**config.mk**
```make
export PLATFORM = asap7
export DESIGN_NAME = phase_enable_gen
export DESIGN_NICKNAME = d
export VERILOG_FILES = /design/src/rtl/phase_enable_gen.sv
export SDC_FILE = /design/constraint.sdc
export NUM_CORES = 1
export LEC_CHECK = 0
export BUFFER_PORTS_ARGS = -buffer_cell BUFx2_ASAP7_75t_R
export CORE_MARGIN = 0.75
export CORE_UTILIZATION = 45
export CORNER = TC
export DETAILED_ROUTE_END_ITERATION = 10
export PLACE_DENSITY = 0.61
export SYNTH_ARGS = -nofsm -noshare
export SYNTH_HDL_FRONTEND = slang
export SYNTH_SLANG_ARGS = --single-unit
```
**constraint.sdc**
```tcl
# times in ps, capacitances in fF
create_clock -name i_clk -period 1000 [get_ports i_clk]
set_input_delay 200 -clock i_clk [delete_from_list [all_inputs] [get_ports i_clk]]
set_output_delay 200 -clock i_clk [all_outputs]
set_load 2 [all_outputs]
```
**src/rtl/phase_enable_gen.sv**
```systemverilog
// phase_enable_gen: rotating per-channel enable pulse generator.
// Each channel owns a slot of (div+1) cycles; the owning channel gets a
// one-cycle pulse at the first cycle of its slot. Runs for a fixed number of
// full rotations, or continuously until a graceful stop.
module phase_enable_gen #(
    parameter int N     = 2,
    parameter int DIV_W = 8,
    localparam int CW   = (N > 1) ? $clog2(N) : 1
) (
    input  logic             i_clk,
    input  logic             i_rst_n,
    input  logic             i_start,
    input  logic             i_stop,
    input  logic [DIV_W-1:0] i_div,
    input  logic [DIV_W-1:0] i_rounds,
    output logic [N-1:0]     o_ens,
    output logic [CW-1:0]    o_chan,
    output logic             o_active,
    output logic             o_done
);

    localparam logic [CW-1:0] LAST_CHAN = CW'(N - 1);

    typedef enum logic [1:0] {
        IDLE,
        RUN,
        STOPPING
    } state_e;

    state_e           state_q;
    logic [DIV_W-1:0] div_q;
    logic [DIV_W-1:0] rounds_q;
    logic [DIV_W-1:0] slot_q;
    logic [DIV_W-1:0] round_q;
    logic [CW-1:0]    chan_q;
    logic [N-1:0]     ens_q;
    logic             active_q;
    logic             done_q;

    logic [CW-1:0]    chan_d;
    logic [DIV_W-1:0] round_d;
    logic             slot_end;
    logic             chan_wrap;
    logic             rounds_hit;
    logic             finish;

    // Next slot owner, saturating round count and end-of-run decision
    always_comb begin
        slot_end   = (slot_q == div_q);
        chan_wrap  = (chan_q == LAST_CHAN);
        chan_d     = chan_wrap ? '0 : chan_q + CW'(1);
        round_d    = (round_q == '1) ? round_q : round_q + DIV_W'(1);
        rounds_hit = (rounds_q != '0) && chan_wrap && (round_d == rounds_q);
        // A stop seen in the last cycle of a slot ends the run at that boundary
        finish     = slot_end && ((state_q == STOPPING) || i_stop || rounds_hit);
    end

    // Control FSM with registered outputs; pulses default low every cycle
    always_ff @(posedge i_clk or negedge i_rst_n) begin
        if (!i_rst_n) begin
            state_q  <= IDLE;
            div_q    <= '0;
            rounds_q <= '0;
            slot_q   <= '0;
            round_q  <= '0;
            chan_q   <= '0;
            ens_q    <= '0;
            active_q <= 1'b0;
            done_q   <= 1'b0;
        end else begin
            ens_q  <= '0;
            done_q <= 1'b0;
            case (state_q)
                IDLE: begin
                    if (i_start && !i_stop) begin
                        div_q    <= i_div;
                        rounds_q <= i_rounds;
                        slot_q   <= '0;
                        round_q  <= '0;
                        chan_q   <= '0;
                        ens_q    <= N'(1);
                        active_q <= 1'b1;
                        state_q  <= RUN;
                    end
                end
                RUN, STOPPING: begin
                    if (finish) begin
                        slot_q   <= '0;
                        chan_q   <= '0;
                        round_q  <= '0;
                        active_q <= 1'b0;
                        done_q   <= 1'b1;
                        state_q  <= IDLE;
                    end else if (slot_end) begin
                        slot_q <= '0;
                        chan_q <= chan_d;
                        ens_q  <= N'(1) << chan_d;
                        if (chan_wrap) begin
                            round_q <= round_d;
                        end
                    end else begin
                        slot_q <= slot_q + DIV_W'(1);
                        if (state_q == RUN && i_stop) begin
                            state_q <= STOPPING;
                        end
                    end
                end
                default: begin
                    state_q  <= IDLE;
                    active_q <= 1'b0;
                end
            endcase
        end
    end

    assign o_ens    = ens_q;
    assign o_chan   = chan_q;
    assign o_active = active_q;
    assign o_done   = done_q;

endmodule

```
**asap7_excerpts/config.mk**
```make
# Some lines of asap7/config.mk
# A value set with ?= is a default, which the design's own settings replace.
export DONT_USE_CELLS          = *x1p*_ASAP7* *xp*_ASAP7*
export DONT_USE_CELLS          += SDF* ICG*
export IO_PLACER_H             ?= M4
export IO_PLACER_V             ?= M5
export MIN_ROUTING_LAYER       ?= M2
export MIN_CLK_ROUTING_LAYER   ?= M4
export MAX_ROUTING_LAYER       ?= M7
```
**asap7_excerpts/tech.lef**
```lef
# Some lines of asap7/lef/asap7_tech_1x_201209.lef
LAYER M1
  TYPE ROUTING ;
  DIRECTION VERTICAL ;
  PITCH 0.036 ;
  WIDTH 0.018 ;
END M1
LAYER M2
  TYPE ROUTING ;
  DIRECTION HORIZONTAL ;
  WIDTH 0.018 ;
  PITCH 0.045 0.036 ;
END M2
LAYER M3
  TYPE ROUTING ;
  DIRECTION VERTICAL ;
  PITCH 0.036 ;
  WIDTH 0.018 ;
END M3
LAYER M4
  TYPE ROUTING ;
  DIRECTION HORIZONTAL ;
  PITCH 0.048 ;
  WIDTH 0.024 ;
END M4
LAYER M5
  TYPE ROUTING ;
  DIRECTION VERTICAL ;
  PITCH 0.048 ;
  WIDTH 0.024 ;
END M5
LAYER M6
  TYPE ROUTING ;
  DIRECTION HORIZONTAL ;
  PITCH 0.064 ;
  WIDTH 0.032 ;
END M6
LAYER M7
  TYPE ROUTING ;
  DIRECTION VERTICAL ;
  PITCH 0.064 ;
  WIDTH 0.032 ;
  TYPE ROUTING ;
  DIRECTION VERTICAL ;
END M7
# Some lines of asap7/lef/asap7sc7p5t_28_R_1x_220121a.lef
SITE asap7sc7p5t
  CLASS CORE ;
  SIZE 0.054 BY 0.270 ;
END asap7sc7p5t
```
**asap7_excerpts/setRC.tcl**
```tcl
# Some lines of asap7/setRC.tcl
# kohm/um and fF/um, for estimates until the routed wires are extracted.
set_layer_rc -layer M2 -resistance 4.62311E-02 -capacitance 1.84542E-01
set_layer_rc -layer M3 -resistance 3.63251E-02 -capacitance 1.53955E-01
set_layer_rc -layer M4 -resistance 2.03083E-02 -capacitance 1.89434E-01
set_layer_rc -layer M5 -resistance 1.93005E-02 -capacitance 1.71593E-01
set_layer_rc -layer M6 -resistance 1.18619E-02 -capacitance 1.76146E-01
set_layer_rc -layer M7 -resistance 1.25311E-02 -capacitance 1.47030E-01
set_wire_rc -signal -resistance 3.23151E-02 -capacitance 1.73323E-01
set_wire_rc -clock -resistance 5.13971E-02 -capacitance 1.44549E-01
```
**asap7_excerpts/cells.lib**
```liberty
/* Parts of the Liberty data used for synthesis and timing (excerpt, values as in the source). It
   holds, for a selection of cell families, the type with the most instances after synthesis. It
   also covers part of the worst setup path after layout. Some of that path's arcs have their delay
   table, with only the index points near the path's slews and loads. The other tables are samples,
   cut to their first index points. All files have the units and conditions of the first. Other
   cells, attributes and tables are omitted. */
/* asap7/lib/NLDM/asap7sc7p5t_AO_RVT_TT_nldm_211120.lib.gz */
library (asap7sc7p5t_AO_RVT_TT_nldm_211120) {
  delay_model : table_lookup;
  capacitive_load_unit (1,ff);
  leakage_power_unit : "1pW";
  time_unit : "1ps";
  voltage_unit : "1V";
  nom_temperature : 25;
  nom_voltage : 0.7;
  operating_conditions (PVT_0P7V_25C) {
    process : 1;
    temperature : 25;
    voltage : 0.7;
  }
  cell (AO21x1_ASAP7_75t_R) {
    area : 0.08748;
    leakage_power () {
      value : 121.333;
    }
    pin (Y) {
      direction : output;
      function : "(A1 * A2) + (B)";
    }
    pin (A1) {
      direction : input;
      capacitance : 0.556025;
      rise_capacitance : 0.556025;
      fall_capacitance : 0.547479;
    }
    pin (A2) {
      direction : input;
      capacitance : 0.57002;
      rise_capacitance : 0.57002;
      fall_capacitance : 0.56961;
    }
    pin (B) {
      direction : input;
      capacitance : 0.570737;
      rise_capacitance : 0.56451;
      fall_capacitance : 0.570737;
    }
  }
}
/* asap7/lib/NLDM/asap7sc7p5t_INVBUF_RVT_TT_nldm_220122.lib.gz */
library (asap7sc7p5t_INVBUF_RVT_TT_nldm_211120) {
  lu_table_template (delay_template_7x7_x1) {
    variable_1 : input_net_transition;
    variable_2 : total_output_net_capacitance;
  }
  cell (BUFx2_ASAP7_75t_R) {
    area : 0.0729;
    pin (Y) {
      direction : output;
      function : "A";
      timing () {
        related_pin : "A";
        timing_sense : positive_unate;
        timing_type : combinational;
        cell_rise (delay_template_7x7_x1) {
          index_1 ("40, 80");
          index_2 ("1.44, 2.88");
          values ( \
            "27.6291, 31.04", \
            "34.9755, 38.488" \
          );
        }
      }
    }
    pin (A) {
      direction : input;
      capacitance : 0.534279;
      rise_capacitance : 0.534279;
      fall_capacitance : 0.53423;
    }
  }
  cell (INVx1_ASAP7_75t_R) {
    area : 0.04374;
    pin (Y) {
      direction : output;
      function : "!A";
      timing () {
        related_pin : "A";
        timing_sense : negative_unate;
        timing_type : combinational;
        cell_rise (delay_template_7x7_x1) {
          index_1 ("40, 80");
          index_2 ("5.76, 11.52, 23.04");
          values ( \
            "39.9619, 62.513, 107.798", \
            "54.3196, 77.9532, 123.03" \
          );
        }
      }
    }
    pin (A) {
      direction : input;
      capacitance : 0.619928;
      rise_capacitance : 0.619928;
      fall_capacitance : 0.619647;
    }
  }
}
/* asap7/lib/NLDM/asap7sc7p5t_SEQ_RVT_TT_nldm_220123.lib */
library (asap7sc7p5t_SEQ_RVT_TT_nldm_220123) {
  lu_table_template (delay_template_7x7) {
    variable_1 : input_net_transition;
    variable_2 : total_output_net_capacitance;
  }
  power_lut_template (passive_power_template_7x1) {
    variable_1 : input_transition_time;
  }
  cell (DFFASRHQNx1_ASAP7_75t_R) {
    area : 0.37908;
    leakage_power () {
      value : 288.555;
    }
    pin (QN) {
      direction : output;
      function : "IQN";
      timing () {
        related_pin : "CLK";
        timing_sense : non_unate;
        timing_type : rising_edge;
        cell_fall (delay_template_7x7) {
          index_1 ("20, 40, 80");
          index_2 ("2.88, 5.76, 11.52, 23.04");
          values ( \
            "72.3062, 85.7377, 107.359, 146.133", \
            "77.9739, 91.4094, 113.046, 151.79", \
            "86.1947, 99.6339, 121.274, 160.028" \
          );
        }
      }
    }
    pin (CLK) {
      direction : input;
      capacitance : 0.462899;
      rise_capacitance : 0.462899;
      fall_capacitance : 0.461096;
      internal_power () {
        when : "(!D * !RESETN * !SETN * !QN)";
        rise_power (passive_power_template_7x1) {
          index_1 ("5, 10, 20");
          values ( \
            "0.267014, 0.264108, 0.259228" \
          );
        }
      }
    }
    pin (D) {
      direction : input;
      capacitance : 0.561679;
      rise_capacitance : 0.561679;
      fall_capacitance : 0.558755;
    }
    pin (RESETN) {
      direction : input;
      capacitance : 0.73979;
      rise_capacitance : 0.73979;
      fall_capacitance : 0.737324;
    }
    pin (SETN) {
      direction : input;
      capacitance : 1.07945;
      rise_capacitance : 1.07724;
      fall_capacitance : 1.07945;
    }
    ff (IQN,IQNN) {
      clear : "!SETN";
      clocked_on : "CLK";
      next_state : "!D";
      preset : "!RESETN";
    }
  }
}
/* asap7/lib/NLDM/asap7sc7p5t_SIMPLE_RVT_TT_nldm_211120.lib.gz */
library (asap7sc7p5t_SIMPLE_RVT_TT_nldm_211120) {
  power_lut_template (power_template_7x7_x1) {
    variable_1 : input_transition_time;
    variable_2 : total_output_net_capacitance;
  }
  cell (NOR2x1_ASAP7_75t_R) {
    area : 0.08748;
    leakage_power () {
      value : 82.0628;
    }
    pin (Y) {
      direction : output;
      function : "(!A * !B)";
      internal_power () {
        related_pin : "B";
        rise_power (power_template_7x7_x1) {
          index_1 ("5, 10, 20");
          index_2 ("0.72, 1.44, 2.88");
          values ( \
            "0.228081, 0.232551, 0.235763", \
            "0.22085, 0.227728, 0.229636", \
            "0.215885, 0.21955, 0.223622" \
          );
        }
      }
    }
    pin (A) {
      direction : input;
      capacitance : 1.00136;
      rise_capacitance : 0.963743;
      fall_capacitance : 1.00136;
    }
    pin (B) {
      direction : input;
      capacitance : 1.01718;
      rise_capacitance : 1.01718;
      fall_capacitance : 1.01471;
    }
  }
}
```
### Word level (Yosys, flattened, before mapping)

Index checks and enable logic that the tools add are counted.

* bits in registers: 39
* latch bits: 0
* RAM bits: 0
* ROM bits: 0
* input bits: 20
* logic and storage cells: 70
* memories kept: 0

* $add $sub $neg: 3
* $mul: 0
* divide/modulo/power cells: 0
* $lt $le $gt $ge: 0
* eq/ne operators: 11
* shifts and indexed selects: 1
* mux-type cells: 28
* bitwise gates (word level): 0
* reduce and logical (&&, ||, !) cells: 18

Operators by type and width (count)
* 2-to-1 mux 8 bit: 7
* one-hot mux 8 bit (2 select lines): 2
* adder 8 x 1 -> 8 bit, second input constant: 2
* == test 8 bit: 2
* 2-to-1 mux 2 bit: 6
* inequality test 3 bit, second input constant: 4
* 2-to-1 mux 1 bit: 9
* == test 8 bit, second input constant: 1
* one-hot mux 2 bit (2 select lines): 2
* nonzero test 8 bit: 1
* AND reduction 2 bit: 3
* AND reduction 3 bit: 2
* logical AND 1 bit: 5
* inequality test 2 bit, second input constant: 2
* one-hot mux 1 bit (2 select lines): 2
* AND reduction 4 bit: 1
* == test 2 x 1 -> 1 bit, second input constant: 1
* == test 2 bit, second input constant: 1
* zero test 2 bit: 1
* logical OR 1 bit: 2
* nonzero test 2 bit: 1
* OR reduction 2 bit: 1
* << shifter 1 x 1 -> 2 bit, first input constant: 1
* adder 1 bit, second input constant: 1
* zero test 1 bit: 1

### Longest topological paths before layout

* word-level depth: 8
* gate-level depth with buffers: 10
* gate-level depth less buffers: 8

### Least setup slack after synthesis

OpenSTA, ideal clock, no wires.

* kind: input port to flip-flop
* from: input i_stop
* to: register slot_q[7]
* data arrival time: 379.9 ps
* data required time: 981.3 ps
* setup slack: 601.4 ps
* cell stages on the path: 7
* buffers on the path: 0
* cell sequence: INVx1 AOI21x1 AO21x1 OR3x1 OR2x2 XOR2x2 AND2x2

* cells in the longest elaborated chain, start to end: 5
* elaborated cells on any way between the ends: 9
* those cells by class: eq/ne (1); mux (2); reduce/logical (6)

Ends and longest elaborated chain
* start, declared: RTL line 13 `input logic i_stop,`
* logical OR 1 bit (2 in a row): RTL line 55 `finish = slot_end && ((state_q == STOPPING) || i_stop || rounds_hit);`
* logical AND 1 bit: RTL line 55
* 2-to-1 mux 8 bit: RTL line 87 `if (finish) begin`
* one-hot mux 8 bit (2 select lines): RTL line 73 `case (state_q)`
* end signal, assigned: RTL line 102 `slot_q <= slot_q + DIV_W'(1);`
* end, declared: RTL line 33 `logic [DIV_W-1:0] slot_q;`

Several ways; a longest one is shown, not always the timed one.
A chain may end at the register's enable or synchronous reset.

### Worst setup path in the final report

* from: register chan_q (netlist: o_chan)
* to: output o_chan

RTL lines
* start, declared: RTL line 35 `logic [CW-1:0] chan_q;`
* start signal, assigned: RTL line 96 `chan_q <= chan_d;`
* end, declared: RTL line 17 `output logic [CW-1:0] o_chan,`

No word-level cell between the ends.

### The excerpt's cells in the synthesized netlist

Cells by type
* DFFASRHQNx1: count 39, area of all instances 14.784 µm²
* NOR2x1: count 21, area of all instances 1.837 µm²
* AO21x1: count 20, area of all instances 1.750 µm²
* INVx1: count 16, area of all instances 0.700 µm²
* BUFx2: count 4, area of all instances 0.292 µm²
* other types (34): count 129, area of all instances 15.338 µm²
* all cells: count 229, area of all instances 34.700 µm²

### Slew, load and delay along the final worst setup path

Extracted parasitics: loads include the wires, and delays are computed at the effective capacitance, not at the whole load.

* kind: flip-flop to output port
* launch clock arrival: 52.1 ps

Arcs
* DFFASRHQNx1: timing arc CLK to QN, edge in and out rise to fall, input wire delay 0.0 ps, input slew 33.6 ps, fanout 8, load 6.89 fF, cell delay 93.4 ps, output arrival 145.5 ps
* INVx1: timing arc A to Y, edge in and out fall to rise, input wire delay 1.0 ps, input slew 66.3 ps, fanout 8, load 6.48 fF, cell delay 51.8 ps, output arrival 198.3 ps
* BUFx2: timing arc A to Y, edge in and out rise to rise, input wire delay 1.3 ps, input slew 70.3 ps, fanout 1, load 2.09 fF, cell delay 34.7 ps, output arrival 234.3 ps

* data arrival time: 234.5 ps
* data required time: 800.0 ps
* setup slack: 565.5 ps

==> results by group <==
Critical path
  – Cells along the critical path: INVx1, BUFx2
  – Register-to-Register Path Depth: 8
  – Critical path launch point type: register
  – Biggest fanout along the worst timing path: 8
  – CP Data Required Time: 800 ps
  – Launch point of the worst reg-to-reg path: round_q[1]
  – CP max stage cell: DFFASRHQNx1_ASAP7_75t_R
  – Data arrival time of the critical path: roughly 230 ps
  – Register-to-register path setup slack: 575 ps
  – Kind of cell adding the most delay to the critical path: flip-flops
  – Kind of critical path: reg -> out
  – Crit-path max cell delay: between 90 and 100 ps
  – WP buf/inv: 2
  – Reg2reg end: round_q[1]
  – Kind of capture point of the worst setup path: output port

Pwr
  – Peak supply drop: ~1.2 mV
  – Pwr dens: 5382 mW/mm^2
  – Leakage: 25.21 nW

CTS
  – Clock sink total: 39
  – H-Tree Level Count: 2
  – Buffer count from post-CTS setup fixing: 0
  – Hold-fix buffer count after cts: 0
  – TritonCTS buffer count: 5
  – Clock latency reported for the late side of the worst-skew pair: between 50 and 60 ps
  – Post-CTS Resized: 0
  – Root buffer selected by CTS: BUFx2_ASAP7_75t_R
  – Number of buffers between clock root and the deepest sink: 2
  – Clock-pin slew of the registers on the worst-case setup and hold paths: 34 ps
  – Clock tree from TritonCTS: done

Die
  – Core outline area: 75.58 um^2
  – Overall die area: 105.7 um^2
  – Starting utilization of the core area: 45.91%
  – Top-Level Pins: 25
  – Std-Cell Rows: 32
  – Die outline width: 10.28 um
  – Vertical die dimension: 10.28 um

Route
  – Per-cell routed wire length: 1.712 um
  – Via-to-Cell Ratio: around 6.4
  – Initial DRC Count: 40
  – M4 WL: 39 um
  – Total wire length after detailed routing: 606 um
  – Antenna-violating nets left: 0
  – Detailed-routed wire length on M3: 283 um
  – Count of vias placed by the detailed router: 2,282
  – Number of detailed-route iterations in the first pass: 4
  – M2 routed wirelength after detailed routing: between 200 and 300 um
  – DRC violation count after routing: 0

Min path
  – Hold Path End: o_active
  – Cell depth of the worst min-delay path: 1
  – Hold/Removal Path Class: reg -> reg
  – Critical hold path startpoint: o_active

Logic synthesis
  – Top-count cell post-synth: DFFASRHQNx1_ASAP7_75t_R
  – Asr flop ratio synth: 100.0%
  – Mean area per synthesized cell: about 0.15 um^2
  – Post-synth top flop: DFFASRHQNx1_ASAP7_75t_R
  – Warnings from Yosys: 1
  – Largest cells by area after synthesis: DFFASRHQNx1_ASAP7_75t_R, XNOR2x2_ASAP7_75t_R, NOR2x1_ASAP7_75t_R
  – Compound-Gate Fraction of Synth Area: 25.55%
  – Post-synth design cell area: approximately 35 um^2
  – Xor and xnor area share after synthesis: 6.933%
  – Leading post-synthesis cells by instance count: DFFASRHQNx1_ASAP7_75t_R, NOR2x1_ASAP7_75t_R, AO21x1_ASAP7_75t_R, INVx1_ASAP7_75t_R, OA21x2_ASAP7_75t_R
  – Yosys top cell by area: DFFASRHQNx1_ASAP7_75t_R
  – Simple-Gate Fraction of Synth Area: 20.25%
  – Flops & latches, synth: 39
  – Area share of fa/ha/maj cells after synthesis: 0%
  – Top cell type's share of synthesized area: between 40% and 50%
  – Unique cell type count in the Yosys netlist: 39
  – Post-synthesis instance total: 229
  – Largest family of logic cells by synthesized area: compound AO/OA/AOI/OAI gates
  – Fraction of the yosys area taken by sequential cells: 42.61%

Timing
  – Slew @ Worst Pin: 212.4 ps
  – Pins Over Slew Limit: 0
  – Time the final worst path needs with I/O delays and setup: 434.5 ps
  – TNS Setup: 0 ps
  – Finish-stage setup viols: 0
  – Worst-case headroom to the max-slew limit: 33.63%
  – Worst Clk Skew: 5.430 ps
  – Worst hold margin: between 50 and 60 ps
  – Highest achievable clock rate: 2302 MHz
  – Setup repair after global routing missed its margin: false
  – Portion of the clock cycle consumed by the worst path in the final layout: 43.45%
  – Final hold violation count: 0

Final layout
  – Post-layout nets: slightly above 300
  – Cell area after layout: 39.82 um^2
  – Filler instances: 400
  – Share of final-layout standard cells stronger than drive strength 1: 31.38%
  – Growth of design area from synthesis to finish: 14.75%
  – Layout Cells excl Fill: about 350
  – Antenna Cells: 0

Global routing
  – Largest net degree at the start of global routing: 40
  – Vias in the first global route: 2,168
  – Wire length of the first global-routing pass: between 1000 and 1500 um
  – Gr ovfl total: 0
  – GR Util All Layers: 7.311%

Place
  – Detailed-placement wirelength estimate: 454.1 um
  – Placed instance area: 39.10 um^2
  – Global placement routability congestion: 0.5665
  – Post-Place Cells: 346
  – I/O Buffers: 24

Flow run
  – # Max-Cap Violations: 0

Run status
  – Outcome: finished, final reports clean
cell type report:
cell class	instances	area, um^2	share of cell area (%)
clock buffers	8	0.7144	1.794
inverters	16	0.6998	1.758
multi-input cells	164	18.30	45.95
flip-flops and latches	39	14.78	37.13
well taps	64	1.866	4.687
tie cells	39	1.706	4.284
repair buffers	24	1.750	4.394
per-layer routing:
| layer | vias up | part of all wire (%) | global-route usage, % |
|---|---|---|---|
| M7 | - | 0 | 0 |
| M6 | 0 | 0 | 0 |
| M5 | 0 | 2.5 | 1.836 |
| M4 | 16 | 6.4 | 1.798 |
| M3 | 112 | 47 | 13.49 |
| M2 | 1269 | 44 | 18.69 |
| M1 | 885 | - | - |
through the flow:
| step | power, W | setup WS (ps) | util (%) |
|---|---|---|---|
| 6_report | 0.0002143 | 565.5 | 52.68 |
| 3_5_place_dp | 0.0001894 | 541.9 | 51.74 |
| 3_3_place_gp | 0.0001891 | 547.7 | 51.74 |
| 5_1_grt | 0.0002235 | 552.5 | 52.68 |
| 4_1_cts | 0.0002148 | 565.4 | 52.68 |
| 2_1_floorplan | 0.0001779 | 601.4 | - |
sequential cells by signal, summed over array words and instances (netlist names):
register / cells
o_chan: 1
rounds_q: 8
slot_q: 8
round_q: 8
state_q: 2
o_active: 1
o_ens: 2
o_done: 1
div_q: 8
how the worst max path moves through the flow:
stage / startpoint / to / slack [ps] / cells after the start
after CTS: o_chan / o_chan / 565 / 2
after global routing: o_chan / o_chan / 553 / 2
final: o_chan / o_chan / 566 / 2
after global placement: i_stop / rounds_q[3] / 548 / 5
after floorplan: i_stop / slot_q[7] / 601 / 7
after detailed placement: i_stop / rounds_q[3] / 542 / 5
cell families (layout without fill, tap and decap cells):
kind of cell / after synthesis / in the layout
flip-flops: 39 / 39
AO/OA/AOI/OAI: 73 / 73
XOR/XNOR: 15 / 15
buffers and inverters: 25 / 48
AND/OR/NAND/NOR: 76 / 76
other: 1 / 39
placed cells by master (no fill, tap or decap), types with 2 or more instances in the layout:
master                   instances
AND2x2_ASAP7_75t_R              12
AND3x1_ASAP7_75t_R               5
AND4x1_ASAP7_75t_R               5
AO211x2_ASAP7_75t_R              2
AO21x1_ASAP7_75t_R              20
AO31x2_ASAP7_75t_R               2
AO32x1_ASAP7_75t_R               3
AOI211x1_ASAP7_75t_R             3
AOI21x1_ASAP7_75t_R              3
AOI22x1_ASAP7_75t_R              2
BUFx2_ASAP7_75t_R               31
DFFASRHQNx1_ASAP7_75t_R         39
INVx1_ASAP7_75t_R               16
NAND2x1_ASAP7_75t_R             14
NOR2x1_ASAP7_75t_R              21
NOR3x1_ASAP7_75t_R               2
OA211x2_ASAP7_75t_R              2
OA21x2_ASAP7_75t_R              15
OA22x2_ASAP7_75t_R               4
OAI21x1_ASAP7_75t_R              9
OAI22x1_ASAP7_75t_R              2
OR3x1_ASAP7_75t_R                8
OR4x1_ASAP7_75t_R                4
OR5x1_ASAP7_75t_R                2
TIEHIx1_ASAP7_75t_R             39
XNOR2x2_ASAP7_75t_R             13
XOR2x2_ASAP7_75t_R               2
power by group:
group / internal (W) / total [W] / switching [W]
clock: 0.0000112 / 0.0000260 / 0.0000148
combinational: 0.0000557 / 0.000106 / 0.0000500
sequential: 0.0000609 / 0.0000826 / 0.0000217
No activity file was read; power rests on OpenSTA's default activity.
